This design was run with a modified .lib file in place of the original IHP SG13G2 PDK's. Gate delays, capacitances and power were changed (see the excerpt below), so these are not the results of the original IHP SG13G2. The PDK's .lef, .gds and wire RC files are unchanged.

$ cat src/rtl/mp_add_seq.sv
// Byte-serial multi-precision adder/subtractor.
// One shared 8-bit ripple adder is stepped across the operand bytes.
module mp_add_seq #(
  parameter int NBYTES = 4
) (
  input  logic                clk,
  input  logic                rst,
  input  logic                start_valid,
  output logic                start_ready,
  input  logic [8*NBYTES-1:0] op_a,
  input  logic [8*NBYTES-1:0] op_b,
  input  logic                sub,
  output logic                res_valid,
  input  logic                res_ready,
  output logic [8*NBYTES-1:0] result,
  output logic                carry_out,
  output logic                overflow,
  output logic                zero,
  output logic                busy
);

  localparam int W  = 8 * NBYTES;
  localparam int KW = $clog2(NBYTES);

  typedef enum logic [1:0] {
    IDLE,
    RUN,
    DONE
  } state_t;

  state_t state, state_n;

  logic [NBYTES-1:0][7:0] a_q;
  logic [NBYTES-1:0][7:0] b_q;
  logic [NBYTES-1:0][7:0] res_q;
  logic [KW-1:0]          k_q;
  logic                   cy_q;
  logic                   co_q;
  logic                   ov_q;

  logic [7:0] fa_a;
  logic [7:0] fa_b;
  logic [7:0] fa_s;
  logic [8:0] fa_c;
  logic       accept;
  logic       ack;
  logic       last;

  assign accept = start_valid & (state == IDLE);
  assign ack    = res_ready & (state == DONE);
  assign last   = (k_q == KW'(NBYTES - 1));

  assign fa_a = a_q[k_q];
  assign fa_b = b_q[k_q];

  // The single time-shared 8-bit ripple adder: eight full-adder cells.
  always_comb begin
    fa_s    = '0;
    fa_c    = '0;
    fa_c[0] = cy_q;
    for (int i = 0; i < 8; i++) begin
      fa_s[i]   = fa_a[i] ^ fa_b[i] ^ fa_c[i];
      fa_c[i+1] = (fa_a[i] & fa_b[i])
                | (fa_c[i] & (fa_a[i] ^ fa_b[i]));
    end
  end

  // State register.
  always_ff @(posedge clk or posedge rst) begin
    if (rst) state <= IDLE;
    else     state <= state_n;
  end

  // Next-state logic: accept, step bytes, hold until the result is taken.
  always_comb begin
    state_n = state;
    unique case (state)
      IDLE:    if (accept) state_n = RUN;
      RUN:     if (last)   state_n = DONE;
      DONE:    if (ack)    state_n = IDLE;
      default: state_n = IDLE;
    endcase
  end

  // Operand capture, per-byte sum/carry update and final flags.
  always_ff @(posedge clk or posedge rst) begin
    if (rst) begin
      a_q   <= '0;
      b_q   <= '0;
      res_q <= '0;
      k_q   <= '0;
      cy_q  <= 1'b0;
      co_q  <= 1'b0;
      ov_q  <= 1'b0;
    end else if (accept) begin
      a_q  <= op_a;
      b_q  <= op_b ^ {W{sub}};
      cy_q <= sub;
      k_q  <= '0;
    end else if (state == RUN) begin
      res_q[k_q] <= fa_s;
      cy_q       <= fa_c[8];
      if (last) begin
        k_q  <= '0;
        co_q <= fa_c[8];
        ov_q <= fa_c[7] ^ fa_c[8];
      end else begin
        k_q <= k_q + KW'(1);
      end
    end
  end

  assign start_ready = (state == IDLE);
  assign res_valid   = (state == DONE);
  assign busy        = (state != IDLE);
  assign result      = res_q;
  assign carry_out   = co_q;
  assign overflow    = ov_q;
  assign zero        = ~|res_q;

endmodule

$ cat config.mk
export PLATFORM = ihp-sg13g2
export DESIGN_NAME = mp_add_seq
export DESIGN_NICKNAME = d
export VERILOG_FILES = /design/src/rtl/mp_add_seq.sv
export SDC_FILE = /design/constraint.sdc
export NUM_CORES = 1
export LEC_CHECK = 0
export ABC_AREA = 1
export BUFFER_PORTS_ARGS = -buffer_cell sg13g2_buf_1
export CELL_PAD_IN_SITES_DETAIL_PLACEMENT = 0
export CELL_PAD_IN_SITES_GLOBAL_PLACEMENT = 1
export CORE_MARGIN = 30
export CORE_UTILIZATION = 40
export DETAILED_ROUTE_END_ITERATION = 10
export GPL_TIMING_DRIVEN = 0
export LIB_FILES = /design/modified/sg13g2_stdcell_typ_1p20V_25C.lib
export PLACE_DENSITY = 0.79
export SLEW_MARGIN = 20
export SYNTH_ARGS = -nofsm -noshare
export SYNTH_HDL_FRONTEND = slang
export SYNTH_SLANG_ARGS = --single-unit
$ cat constraint.sdc
create_clock -name clk -period 8.6 [get_ports clk]
set_input_delay 1.72 -clock clk [delete_from_list [all_inputs] [get_ports clk]]
set_output_delay 1.72 -clock clk [all_outputs]
set_load 0.005 [all_outputs]
$ cat ihp-sg13g2_excerpts/config.mk
# Some lines of ihp-sg13g2/config.mk
# The design's config.mk overrides what is set with ?=.
export DONT_USE_CELLS += \
sg13g2_lgcp_1 \
sg13g2_sighold \
sg13g2_slgcp_1 \
sg13g2_dfrbp_2
export CORE_MARGIN ?= 17.5
export PLACE_DENSITY ?= 0.65
export MIN_ROUTING_LAYER    ?= Metal2
export MAX_ROUTING_LAYER    ?= Metal5
$ cat ihp-sg13g2_excerpts/tech.lef
# Some lines of ihp-sg13g2/lef/sg13g2_tech.lef
LAYER Metal2
  TYPE ROUTING ;
  DIRECTION VERTICAL ;
  PITCH 0.48 ;
  WIDTH 0.20 ;
END Metal2
LAYER Metal3
  TYPE ROUTING ;
  DIRECTION HORIZONTAL ;
  PITCH 0.42 ;
  WIDTH 0.20 ;
END Metal3
LAYER Metal4
  TYPE ROUTING ;
  DIRECTION VERTICAL ;
  PITCH 0.48 ;
  WIDTH 0.20 ;
END Metal4
LAYER Metal5
  TYPE ROUTING ;
  DIRECTION HORIZONTAL ;
  PITCH 0.42 ;
  WIDTH 0.20 ;
END Metal5
# Some lines of ihp-sg13g2/lef/sg13g2_stdcell.lef
SITE CoreSite
  CLASS CORE ;
  SIZE 0.48 BY 3.78 ;
END CoreSite
$ cat ihp-sg13g2_excerpts/setRC.tcl
# Some lines of ihp-sg13g2/setRC.tcl
# kohm/um and pF/um, for estimates until the routed wires are extracted.
set_layer_rc -layer Metal2 -resistance 2.53519E-03 -capacitance 1.69121E-04
set_layer_rc -layer Metal3 -resistance 1.54329E-03 -capacitance 1.82832E-04
set_layer_rc -layer Metal4 -resistance 6.31424E-04 -capacitance 1.66454E-04
set_layer_rc -layer Metal5 -resistance 6.84051E-04 -capacitance 8.57431E-05
set_wire_rc -signal -resistance 2.07259E-03 -capacitance 1.73072E-04
set_wire_rc -clock -resistance 2.48603E-03 -capacitance 1.44812E-04
$ cat ihp-sg13g2_excerpts/modified/cells.lib
/* modified .lib: these are not the original PDK's values */
/* Excerpt of the modified library that the flow read. It holds, for a selection of cell families,
   the type with the most instances after synthesis of the first run. Some cells of the worst setup
   path after synthesis of the first run are included. Delay tables are given for some arcs of that
   path, cut to the rows and columns near its slews and loads. Of an arc's conditions, only those
   that set its delay on the path are kept. The other tables are samples, cut to their first index
   points. Everything else is left out. */
/* /design/modified/sg13g2_stdcell_typ_1p20V_25C.lib (modified) */
library (sg13g2_stdcell_typ_1p20V_25C) {
  delay_model : table_lookup;
  capacitive_load_unit (1,pf);
  leakage_power_unit : "1pW";
  time_unit : "1ns";
  voltage_unit : "1V";
  nom_voltage : 1.2;
  power_lut_template (POWER_7x7ds1) {
    variable_1 : input_transition_time;
    variable_2 : total_output_net_capacitance;
  }
  lu_table_template (TIMING_DELAY_7x7ds1) {
    variable_1 : input_net_transition;
    variable_2 : total_output_net_capacitance;
  }
  power_lut_template (passive_POWER_7x1ds1) {
    variable_1 : input_transition_time;
  }
  cell (sg13g2_a21oi_1) {
    area : 9.072;
    cell_leakage_power : 200.335;
    pin (Y) {
      direction : "output";
      function : "!((A1*A2)+B1)";
      timing () {
        related_pin : "A1";
        timing_sense : negative_unate;
        timing_type : combinational;
        cell_rise (TIMING_DELAY_7x7ds1) {
          index_1 ("0.0186, 0.0966, 0.174");
          index_2 ("0.001, 0.0234, 0.039");
          values ( \
            "0.0511321, 0.194786, 0.292922", \
            "0.0791861, 0.230167, 0.328765", \
            "0.0945429, 0.259913, 0.359765" \
          );
        }
      }
      internal_power () {
        related_pin : "B1";
        rise_power (POWER_7x7ds1) {
          index_1 ("0.0186, 0.0966");
          index_2 ("0.001, 0.0234");
          values ( \
            "0.00145515, 0.00174549", \
            "0.00141658, 0.00158401" \
          );
        }
      }
    }
    pin (A1) {
      direction : "input";
      capacitance : 0.00256183;
    }
    pin (A2) {
      direction : "input";
      capacitance : 0.00259207;
    }
    pin (B1) {
      direction : "input";
      capacitance : 0.00244655;
    }
  }
  cell (sg13g2_and2_1) {
    area : 9.072;
    cell_leakage_power : 200.911;
    pin (X) {
      direction : "output";
      function : "(A*B)";
      timing () {
        related_pin : "A";
        timing_sense : positive_unate;
        timing_type : combinational;
        cell_rise (TIMING_DELAY_7x7ds1) {
          index_1 ("0.0186, 0.0966");
          index_2 ("0.001, 0.0234, 0.039");
          values ( \
            "0.0682864, 0.139134, 0.184149", \
            "0.101442, 0.173292, 0.218228" \
          );
        }
      }
    }
    pin (A) {
      direction : "input";
      capacitance : 0.00205947;
    }
    pin (B) {
      direction : "input";
      capacitance : 0.00205426;
    }
  }
  cell (sg13g2_buf_1) {
    area : 7.2576;
    cell_leakage_power : 161.063;
    pin (X) {
      direction : "output";
      function : "A";
      timing () {
        related_pin : "A";
        timing_sense : positive_unate;
        timing_type : combinational;
        cell_rise (TIMING_DELAY_7x7ds1) {
          index_1 ("0.0186, 0.0966, 0.174, 0.3294");
          index_2 ("0.001, 0.0234, 0.039, 0.0648");
          values ( \
            "0.0954257, 0.221405, 0.305071, 0.443172", \
            "0.159311, 0.286518, 0.37032, 0.508205", \
            "0.199273, 0.327896, 0.411539, 0.549656", \
            "0.255183, 0.389192, 0.472677, 0.61017" \
          );
        }
      }
    }
    pin (A) {
      direction : "input";
      capacitance : 0.00217285;
    }
  }
  cell (sg13g2_dfrbpq_1) {
    area : 48.9888;
    cell_leakage_power : 760.669;
    pin (Q) {
      direction : "output";
      function : "IQ";
      timing () {
        related_pin : "CLK";
        timing_sense : non_unate;
        timing_type : rising_edge;
        cell_rise (TIMING_DELAY_7x7ds1) {
          index_1 ("0.0186, 0.0966, 0.174");
          index_2 ("0.001, 0.0234");
          values ( \
            "0.176633, 0.250358", \
            "0.219088, 0.293463", \
            "0.248094, 0.322332" \
          );
        }
      }
    }
    pin (CLK) {
      direction : "input";
      capacitance : 0.00246502;
      internal_power () {
        rise_power (passive_POWER_7x1ds1) {
          index_1 ("0.0186, 0.0966");
          values ( \
            "0.0100526, 0.00970106" \
          );
        }
      }
    }
    pin (D) {
      direction : "input";
      capacitance : 0.00126346;
    }
    pin (RESET_B) {
      direction : "input";
      capacitance : 0.00452713;
    }
    ff (IQ,IQN) {
      clear : "RESET_B'";
      clocked_on : "CLK";
      next_state : "D";
    }
  }
  cell (sg13g2_inv_1) {
    area : 5.4432;
    cell_leakage_power : 117.186;
    pin (Y) {
      direction : "output";
      function : "!(A)";
      timing () {
        related_pin : "A";
        timing_sense : negative_unate;
        timing_type : combinational;
        cell_rise (TIMING_DELAY_7x7ds1) {
          index_1 ("0.0186, 0.0966, 0.174");
          index_2 ("0.001, 0.0234");
          values ( \
            "0.0273511, 0.112913", \
            "0.0529784, 0.169414", \
            "0.0657809, 0.21417" \
          );
        }
      }
    }
    pin (A) {
      direction : "input";
      capacitance : 0.00209324;
    }
  }
  cell (sg13g2_mux2_1) {
    area : 18.144;
    cell_leakage_power : 492.678;
    pin (X) {
      direction : "output";
      function : "(!S*A0)+(S*A1)";
      timing () {
        related_pin : "S";
        timing_sense : negative_unate;
        timing_type : combinational;
        when : "(A0 * !A1)";
        cell_fall (TIMING_DELAY_7x7ds1) {
          index_1 ("0.3294, 0.6408");
          index_2 ("0.001, 0.0234");
          values ( \
            "0.29763, 0.385385", \
            "0.356995, 0.444781" \
          );
        }
      }
      internal_power () {
        related_pin : "S";
        rise_power (POWER_7x7ds1) {
          index_1 ("0.0186, 0.0966");
          index_2 ("0.001, 0.0234");
          values ( \
            "0.00816909, 0.00851163", \
            "0.00808689, 0.00841206" \
          );
        }
      }
    }
    pin (A0) {
      direction : "input";
      capacitance : 0.0025303;
    }
    pin (A1) {
      direction : "input";
      capacitance : 0.002625;
    }
    pin (S) {
      direction : "input";
      capacitance : 0.00459578;
    }
  }
  cell (sg13g2_nand2_1) {
    area : 7.2576;
    cell_leakage_power : 129.181;
    pin (Y) {
      direction : "output";
      function : "!(A*B)";
      timing () {
        related_pin : "B";
        timing_sense : negative_unate;
        timing_type : combinational;
        cell_rise (TIMING_DELAY_7x7ds1) {
          index_1 ("0.0186, 0.0966");
          index_2 ("0.001, 0.0234");
          values ( \
            "0.0492511, 0.167841", \
            "0.0971601, 0.24826" \
          );
        }
      }
    }
    pin (A) {
      direction : "input";
      capacitance : 0.00225103;
    }
    pin (B) {
      direction : "input";
      capacitance : 0.00232293;
    }
  }
  cell (sg13g2_nor2_1) {
    area : 7.2576;
    cell_leakage_power : 82.0943;
    pin (Y) {
      direction : "output";
      function : "!(A+B)";
      timing () {
        related_pin : "A";
        timing_sense : negative_unate;
        timing_type : combinational;
        cell_rise (TIMING_DELAY_7x7ds1) {
          index_1 ("0.0186, 0.0966");
          index_2 ("0.001, 0.0234");
          values ( \
            "0.0587271, 0.242084", \
            "0.0918548, 0.285656" \
          );
        }
      }
    }
    pin (A) {
      direction : "input";
      capacitance : 0.0022197;
    }
    pin (B) {
      direction : "input";
      capacitance : 0.00213091;
    }
  }
  cell (sg13g2_xnor2_1) {
    area : 14.5152;
    cell_leakage_power : 368.11;
    pin (Y) {
      direction : "output";
      function : "!(A^B)";
      timing () {
        related_pin : "A";
        timing_sense : non_unate;
        timing_type : combinational;
        cell_rise (TIMING_DELAY_7x7ds1) {
          index_1 ("0.0186, 0.0966");
          index_2 ("0.001, 0.0234");
          values ( \
            "0.0658193, 0.225562", \
            "0.0991447, 0.264485" \
          );
        }
      }
    }
    pin (A) {
      direction : "input";
      capacitance : 0.00410391;
    }
    pin (B) {
      direction : "input";
      capacitance : 0.00371447;
    }
  }
}
The following results are with the modified .lib, not the original.
# ---- Use of the excerpt's cells after synthesis of the first run
# cell_type count area_um2
set synth_cell_usage {}
lappend synth_cell_usage {dfrbpq_1 103 5045.8}
lappend synth_cell_usage {a21oi_1 81 734.8}
lappend synth_cell_usage {nor2_1 68 493.5}
lappend synth_cell_usage {inv_1 37 201.4}
lappend synth_cell_usage {mux2_1 29 526.2}
lappend synth_cell_usage {xnor2_1 26 377.4}
lappend synth_cell_usage {and2_1 22 199.6}
lappend synth_cell_usage {buf_1 22 159.7}
lappend synth_cell_usage {nand2_1 10 72.6}
lappend synth_cell_usage {{other types (17)} 102 1232.7}
lappend synth_cell_usage {{all cells} 500 9043.6}

# ---- Slew, load and delay along the worst setup path after synthesis of the first run
# OpenSTA, ideal clock, no wires.
dict set report synth_path_start {
  kind {input port to flip-flop}
  input_arrival_ns 1.7200
}
# cell_type arc edges in_slew_ns load_cap_pF arc_delay_ns
set synth_path_arcs {}
lappend synth_path_arcs {nand2_1 {B -> Y} {fall -> rise} 0.0000 0.0022 0.0438}
lappend synth_path_arcs {buf_1 {A -> X} {rise -> rise} 0.0527 0.0110 0.1800}
lappend synth_path_arcs {buf_1 {A -> X} {rise -> rise} 0.1064 0.0209 0.2775}
lappend synth_path_arcs {buf_1 {A -> X} {rise -> rise} 0.1815 0.0464 0.4540}
lappend synth_path_arcs {mux2_1 {S -> X} {rise -> fall} 0.3782 0.0013 0.3080}
dict set report synth_path_end {
  t_arrival_ns 2.9832
  t_required_ns 8.4582
  path_slack_ns 5.4750
}

The following results are with the modified .lib, not the original.
==> results.json, run 1 <==
{
  "syn_nets": 569,
  "relSlewSlack": 0.805,
  "start_util": 0.410,
  "yosysWarnings": 1,
  "grt.total_usage": 0.0663,
  "synthCells": 500,
  "cts_sinks": 103,
  "finalCriticalPeriod_ns": 3.64,
  "cp_max_fo": 3,
  "first_global_vias": 4255,
  "area_delta_synth_final_pct": 20.9,
  "whs_path_depth": 2,
  "portBuffers": 105,
  "grt_pass1_wl_um": 32300,
  "synth_area_um2": 9040,
  "arrival_ns": 1.92,
  "place_congestion": 0.563,
  "violations": "fanout limit",
  "cts-root-buf": "buf_8",
  "cp.required_ns": 6.88,
  "postPlaceCellArea_um2": 10100,
  "clk_pin_slew_ns": 0.07,
  "die_area_um2": 44300,
  "outcome": "finished with violations",
  "wire_per_inst_um": 32.3,
  "ys_types": 26,
  "final_cells": 672,
  "drv_slew": 0,
  "reg2reg_depth": 11,
  "worst_slack_ns": 4.96,
  "n_tap_cell": 0,
  "drtAntennaViolNets": 0,
  "cp-end-kind": "primary output",
  "yosys.area.top_type": "dfrbpq_1",
  "fmax_mhz": 274,
  "vias": 3995,
  "antenna_found_initial": 0,
  "placed_cells": 646,
  "cts_setup_buffers": 0,
  "fin_crit_sh": 0.424,
  "synth_top_area_share": 0.558,
  "grt_max_degree": 17,
  "worst_pin_slew_ns": 0.489,
  "antenna_cells": 0,
  "htreeDepth": 4,
  "die_x_um": 210,
  "hold_buffers": 0,
  "wirelength_um": 21700,
  "dpl.hpwl_um": 17700,
  "first_pass_iters": 4,
  "route.detailed.drc": 0,
  "avgSynthCellArea_um2": 18.1,
  "rsz0062_at_grt": "false",
  "insertion_delay_ns": 0.63,
  "post-place-ws_ns": 4.27,
  "yosysSeqAreaShare": 0.558,
  "ys_seq_elements": 103,
  "die_y_um": 210,
  "vias_per_cell": 5.94,
  "postCtsResizedCells": 0,
  "core_um2": 22100,
  "startpoint_type": "flip-flop",
  "drive_gt1_frac": 0.0863,
  "maxCapViolations": 0,
  "nets": 734,
  "grt.overflow.total": 0,
  "drv_fanout": 1,
  "hold_class": "reg -> reg",
  "drt_iter0_drc": 184,
  "hold_viol_final": 0,
  "skew_ns": 0.00783,
  "setup-tns-final_ns": 0,
  "cts_buffer_depth": 2,
  "rows": 39,
  "finish.instance_area_um2": 10900,
  "io_pins": 107,
  "cts_buffers": 17,
  "crit_type": "reg -> out",
  "cts_tree": "done",
  "yosys-top-cells-area": "dfrbpq_1, a21oi_1, mux2_1",
  "setup_violations": 0
}
-- area by class of cell --
class                           instances  area (um^2)
Clock buffer                           26          831
Buffer                                 28          285
Timing Repair Buffer                  146         1060
Inverter                               47          278
Sequential cell                       103         5050
Fill cell                            1269        11100
Multi-Input combinational cell        322         3440
-- cells in the mapped netlist --
cell and count:
dfrbpq_1 103, a21oi_1 81, nor2_1 68, inv_1 37
a22oi_1 30, mux2_1 29, xnor2_1 26, and2_1 22
buf_1 22, xor2_1 20, nand2_1 10, inv_2 9
nor4_1 8, a21oi_2 7, nor2_2 5, nor2b_1 5
and3_1 3, nand2_2 3, buf_2 2, buf_8 2
nand4_1 2, nor3_1 2, buf_16 1, buf_4 1
inv_4 1, nor3_2 1
-- logic make-up (layout without fill, tap and decap cells) --
| kind of cell | after synthesis | in the layout | share of synthesized area |
|---|---|---|---|
| DFF | 103 | 103 | 0.558 |
| and+or+nand+nor | 129 | 129 | 0.119 |
| xor gates and xnor gates | 46 | 46 | 0.0738 |
| AOI/OAI and AO/OA | 118 | 118 | 0.128 |
| buffers and inverters | 75 | 247 | 0.0622 |
| muxes | 29 | 29 | 0.0582 |
-- registers in the layout (all words and copies together), names as in the netlist --
register	cells
a_q	32
b_q	32
carry_out	1
cy_q	1
k_q	2
overflow	1
result	32
state	2
-- path summary, 6_finish.rpt --
check                                    endpoint  slack [ns]              startpoint
max                                          zero        4.96  result[30]$_DFFE_PP0P_
min                            a_q[0]$_DFFE_PP0P_        0.35      a_q[0]$_DFFE_PP0P_
max reg2reg                result[16]$_DFFE_PP0P_        5.18      k_q[0]$_DFFE_PP0P_
min reg2reg                    a_q[0]$_DFFE_PP0P_        0.35      a_q[0]$_DFFE_PP0P_
max in group asynchronous     b_q[15]$_DFFE_PP0P_        5.41                     rst
min in group asynchronous  result[17]$_DFFE_PP0P_        2.04                     rst
-- placed cells by master (no fill, tap or decap) --
cell	synthesis	layout
nor3_1	2	2
buf_1	22	168
buf_16	1	17
nor2b_1	5	5
xor2_1	20	20
inv_4	1	1
nand4_1	2	2
and3_1	3	3
inv_1	37	37
xnor2_1	26	26
nor4_1	8	8
dfrbpq_1	103	103
a21oi_1	81	81
a22oi_1	30	30
and2_1	22	22
nor2_1	68	68
inv_2	9	9
mux2_1	29	29
nor3_2	1	1
a21oi_2	7	7
buf_8	2	3
buf_2	2	11
buf_4	1	1
nand2_2	3	3
nor2_2	5	5
nand2_1	10	10
-- critical path, stage by stage, from the launching register on --
cell      delay (ns)
dfrbpq_1        0.22
nor4_1          0.31
nand4_1         0.40
nor2_1          0.13
buf_1           0.23
-- layer usage --
| layer | global-route usage | vias to the layer above | wire [um] |
|---|---|---|---|
| Metal5 | 0 | - | 0 |
| Metal4 | 0 | 0 | 515 |
| Metal3 | 0.105 | 66 | 9790 |
| Metal2 | 0.166 | 1837 | 11400 |
| Metal1 | - | 2092 | - |
-- through the flow --
stage / hold WS (ns) / util
after floorplan: 0.305 / -
after global placement: 0.332 / 0.444
after detailed placement: 0.330 / 0.458
after CTS: 0.354 / 0.495
after global routing: 0.386 / 0.495
final: 0.346 / 0.495
Power of run 1 is left out: the tool's default activity adds up to more than one toggle a clock period on the data nets, which glitch-free logic cannot reach.
==> inputs of run 2 (changes only) <==
Settings changed: ABC_AREA 1 to 0, PLACE_DENSITY 0.79 to 0.81.
Clock period 8.6 ns to 3.05 ns, I/O delays scaled along.
The following results are with the modified .lib, not the original.
==> run 2 against run 1 <==
The run still ends with fanout limit unresolved. Die area rose by 0.38%. Wire length fell by 10%. Worst hold slack got worse by 0.082 ns. Clock skew fell by 0.00068 ns. Sequential share of layout area fell by 0.72 points.
==> results.json, run 2 <==
{
  "clk_pin_slew_ns": 0.07,
  "start_util": 0.411,
  "grt_pass1_wl_um": 29200,
  "hold_viol_final": 0,
  "n_tap_cell": 0,
  "drv_slew": 0,
  "cp.required_ns": 3.53,
  "cts_buffers": 17,
  "synth_area_um2": 9090,
  "drt_iter0_drc": 108,
  "synthCells": 420,
  "hold_ws_ns": 0.264,
  "yosys.area.top_type": "dfrbpq_1",
  "seq_area_um2": 5050,
  "startpoint": "k_q[0]$_DFFE_PP0P_",
  "area_delta_synth_final_pct": 22.2,
  "cts_sinks": 103,
  "maxCapViolations": 0,
  "grt_max_degree": 17,
  "r2r_start": "k_q[0]$_DFFE_PP0P_",
  "die_area_um2": 44400,
  "antenna_cells": 0,
  "drive_gt1_frac": 0.0590,
  "hold_buffers": 0,
  "cts_tree": "done",
  "wirelength_um": 19500,
  "arrival_ns": 3.33,
  "ys_types": 28,
  "yosys-top-cells-area": "dfrbpq_1, mux2_1, xnor2_1",
  "portBuffers": 105,
  "ys_seq_elements": 103,
  "yosysWarnings": 1,
  "cts-root-buf": "buf_8",
  "crit_chain": "buf_8 > buf_16 > buf_16 > mux4_1 > nand2_1 > nand2_2 > o21ai_1 > nand4_1 > nand3_1 > buf_2 > mux2_1",
  "synth_xor_area_frac": 0.0766,
  "synth_compound_area_frac": 0.0634,
  "finalCriticalPeriod_ns": 2.84,
  "hold_class": "in -> reg",
  "synthSimpleGateAreaFrac": 0.0882,
  "fin_crit_sh": 0.932,
  "multi_input_area_um2": 3720,
  "final_common_cell": "buf_1",
  "crit_path_frequent_cell": "buf_16",
  "syn_nets": 489,
  "antenna_found_initial": 0,
  "yosysMostFrequentCell": "dfrbpq_1",
  "critical_path.slowest_cell": "mux4_1",
  "io_pins": 107,
  "first_global_vias": 4025,
  "htreeDepth": 4,
  "fillers": 1258,
  "avgSynthCellArea_um2": 21.6,
  "ys.flop_type": "dfrbpq_1",
  "worst_pin_slew_ns": 0.537,
  "drv_fanout": 1,
  "drtAntennaViolNets": 0,
  "setup_violations": 0,
  "skew_ns": 0.00715,
  "final_cell_mix": "buf_1, dfrbpq_1, mux2_1, nand2_1",
  "grt.total_usage": 0.0589,
  "outcome": "finished with violations",
  "synthMuxAreaShare": 0.181,
  "wire_per_inst_um": 32.8,
  "violations": "fanout limit",
  "cp_max_fo": 8,
  "startpoint_type": "flip-flop",
  "relSlewSlack": 0.786,
  "die_y_um": 211,
  "yosysSeqAreaShare": 0.555,
  "core_um2": 22100,
  "slowest_delay_ns": 0.37,
  "rows": 39,
  "synth_comb_area_leader": "multiplexers",
  "die_x_um": 211,
  "insertion_delay_ns": 0.62,
  "nets": 655,
  "yosys-top-cells-count": "dfrbpq_1, mux2_1, nand2_1",
  "route.detailed.drc": 0,
  "cts_buffer_depth": 2,
  "grt.overflow.total": 0,
  "dpl.hpwl_um": 15900,
  "synth_top_area_share": 0.555,
  "first_pass_iters": 6,
  "vias": 3559,
  "vias_per_cell": 6.00,
  "hold_start": "op_a[31]",
  "cp-end-kind": "flip-flop",
  "place_congestion": 0.539,
  "fmax_mhz": 352,
  "crit_type": "reg -> reg"
}
[run 2: changes by cell type in the layout (fill, tap and decap cells not counted), sizes merged, moves of 4 or more]
cell	change
a21oi	-75
o21ai	+44
mux4	+16
nand2b	+4
and2	-18
xor2	-16
nand2	+39
xnor2	+18
mux2	+28
inv	-39
a22oi	-27
nor2	-61
[run 2: worst max-delay path: cells and delay by family, from the launching register on]
kind	cells	cell delay (ns)
AND/OR/NAND/NOR	4	0.79
buffers and inverters	4	0.78
multiplexers	2	0.53
flip-flops	1	0.23
AO/OA/AOI/OAI	1	0.37
[run 2: cell families after synthesis]
family                 Yosys count
buffers and inverters           37
XOR/XNOR                        48
multiplexers                    73
AND/OR/NAND/NOR                 97
flip-flops                     103
AO/OA/AOI/OAI                   62
[run 2: per-layer routing]
metal | vias up | GRT usage | wire (um)
Metal5 | - | 0 | 0
Metal4 | 0 | 0 | 98
Metal3 | 20 | 0.101 | 9330
Metal2 | 1630 | 0.138 | 10000
Metal1 | 1909 | - | -
[run 2: cell type report]
type,instances,share of cell area
flip-flops and latches,103,0.454
plain buffers,29,0.0287
multi-input cells,280,0.335
clock buffers,26,0.0748
inverters,8,0.00392
repair buffers,147,0.103
[run 2: worst paths after layout]
check                                    endpoint  slack, ns  depth (start not counted)
setup / recovery           result[30]$_DFFE_PP0P_       0.21                         11
hold / removal                a_q[31]$_DFFE_PP0P_       0.26                          2
setup reg to reg           result[30]$_DFFE_PP0P_       0.21                         11
hold reg to reg              overflow$_DFFE_PP0P_       0.35                          2
max in group asynchronous     b_q[14]$_DFFE_PP0P_       0.80                          6
min in group asynchronous      a_q[4]$_DFFE_PP0P_       0.70                          3
[run 2: timing repair]
action                                  CTS  global route
resized for setup                         3            10
endpoints found under the setup margin   31            16
setup buffers                             3             5
gates cloned                              0             0
hold endpoints to repair                  0             0
pin swaps                                 1             4
[run 2: metrics by stage]
stage / TNS [ns] / setup slack (ns) / area, um^2 / instances / utilization
after global placement: -80.93 / -0.817 / 9850 / 525 / 0.445
after detailed placement: -5.40 / -0.512 / 10100 / 558 / 0.456
after global routing: -0.00483 / -0.00418 / 11100 / 593 / 0.502
after floorplan: 0 / 0.0670 / 9090 / 420 / -
after CTS: 0 / 0.0399 / 11000 / 587 / 0.495
final: 0 / 0.207 / 11100 / 593 / 0.502
Power of run 2 is left out for the same reason.
==> inputs of run 3 (changes only) <==
Settings changed: PLACE_DENSITY 0.81 to 0.78.
Clock period 3.05 ns to 2.8 ns, I/O delays scaled along.
The following results are with the modified .lib, not the original.
==> run 3 against run 2 <==
The flow still finishes with violations (fanout limit). Die area stayed put. Via count increased by 0.81%. Utilization up 0.49 points. First-iteration DRC count decreased by 12%. Setup slack worse by 0.15 ns. Critical endpoint is now result[6]$_DFFE_PP0P_.
==> results.json, run 3 (same netlist as run 2, synthesis figures left out) <==
{
  "outcome": "finished with violations",
  "post-place-ws_ns": -0.799,
  "antenna_cells": 0,
  "core_um2": 22100,
  "cts_buffer_depth": 2,
  "relSlewSlack": 0.818,
  "die_y_um": 211,
  "dpl.hpwl_um": 16100,
  "clk_pin_slew_ns": 0.07,
  "hold_viol_final": 0,
  "critical_path.slowest_cell": "mux4_1",
  "grt.total_usage": 0.0582,
  "cts-root-buf": "buf_8",
  "drtAntennaViolNets": 0,
  "htreeDepth": 4,
  "cp_max_fo": 7,
  "wire_per_inst_um": 32.4,
  "first_pass_iters": 4,
  "setup-tns-final_ns": 0,
  "hold_buffers": 0,
  "vias": 3588,
  "grt.overflow.total": 0,
  "hold_ws_ns": 0.210,
  "cp-end-kind": "flip-flop",
  "setup_violations": 0,
  "final_common_cell": "buf_1",
  "fin_crit_sh": 0.979,
  "arrival_ns": 3.23,
  "crit_chain": "buf_16 > mux4_1 > o21ai_1 > a22oi_1 > o21ai_1 > buf_1 > or4_1 > nand3_1 > buf_2 > mux2_1",
  "grt_max_degree": 17,
  "crit_type": "reg -> reg",
  "postPlaceCellArea_um2": 10100,
  "route.detailed.drc": 0,
  "cts_tree": "done",
  "rsz0062_at_grt": "true",
  "cts_sinks": 103,
  "startpoint_type": "flip-flop",
  "portBuffers": 105,
  "start_util": 0.411,
  "cp.required_ns": 3.29,
  "slowest_delay_ns": 0.37,
  "worst_pin_slew_ns": 0.456,
  "drv_fanout": 1,
  "maxCapViolations": 0,
  "die_area_um2": 44400,
  "worst_slack_ns": 0.0592,
  "place_congestion": 0.543,
  "grt_pass1_wl_um": 28900,
  "hold_class": "in -> reg",
  "antenna_found_initial": 0,
  "insertion_delay_ns": 0.62,
  "wirelength_um": 19700,
  "first_global_vias": 3995,
  "rows": 39,
  "violations": "fanout limit",
  "die_x_um": 211,
  "nets": 669,
  "crit_path_frequent_cell": "o21ai_1",
  "drt_iter0_drc": 95,
  "fmax_mhz": 365,
  "area_delta_synth_final_pct": 23.4,
  "io_pins": 107,
  "cts_buffers": 17,
  "final_cell_mix": "buf_1, dfrbpq_1, mux2_1, nand2_1",
  "vias_per_cell": 5.91,
  "skew_ns": 0.00705,
  "finalCriticalPeriod_ns": 2.74,
  "n_tap_cell": 0,
  "drive_gt1_frac": 0.0692,
  "drv_slew": 0,
  "finish.instance_area_um2": 11200
}
==> run 3: cell types whose count changed in the layout (fill, tap and decap cells not counted), sizes merged <==
| cell | delta |
|---|---|
| buf | +14 |
==> run 3: area by class of cell <==
| class | instances | area [um^2] |
|---|---|---|
| fillers | 1256 | 10900 |
| flip-flops and latches | 103 | 5050 |
| multi-input cells | 280 | 3740 |
| repair buffers | 162 | 1260 |
| clock buffers | 26 | 831 |
| plain buffers | 28 | 296 |
| inverters | 8 | 45.4 |
==> run 3: final timing paths <==
| kind | startpoint | end | slack, ns | cells past startpoint |
|---|---|---|---|---|
| max | k_q[1]$_DFFE_PP0P_ | result[6]$_DFFE_PP0P_ | 0.06 | 10 |
| min | op_a[4] | a_q[4]$_DFFE_PP0P_ | 0.21 | 2 |
| max reg2reg | k_q[1]$_DFFE_PP0P_ | result[6]$_DFFE_PP0P_ | 0.06 | 10 |
| min reg2reg | overflow$_DFFE_PP0P_ | overflow$_DFFE_PP0P_ | 0.37 | 2 |
| max in group asynchronous | rst | result[10]$_DFFE_PP0P_ | 0.67 | 6 |
| min in group asynchronous | rst | a_q[8]$_DFFE_PP0P_ | 0.52 | 3 |
==> run 3: what timing repair did <==
| item | CTS | global route |
|---|---|---|
| gates cloned | 0 | 0 |
| gates resized for setup | 8 | 11 |
| pin swaps | 2 | 12 |
| setup endpoints to repair | 41 | 28 |
| setup buffers | 3 | 19 |
| endpoints found under the hold margin | 0 | 0 |
==> run 3: layer usage <==
layer   routed length, um  track usage
Metal3               9460        0.102
Metal2              10000        0.134
Metal4                205            0
Metal5                  0            0
==> run 3: through the flow <==
step	instances	util
finish	607	0.507
global route	607	0.507
CTS	588	0.497
detailed placement	560	0.456
global placement	525	0.445
floorplan	420	-
==> run 3: critical path, delay by kind of cell (launching register included) <==
family / cells / cell delay [ns]
AOI/OAI and AO/OA: 3 / 0.83
buffers and inverters: 3 / 0.69
muxes: 2 / 0.55
and+or+nand+nor: 2 / 0.29
DFF: 1 / 0.24
Power of run 3 is left out for the same reason.
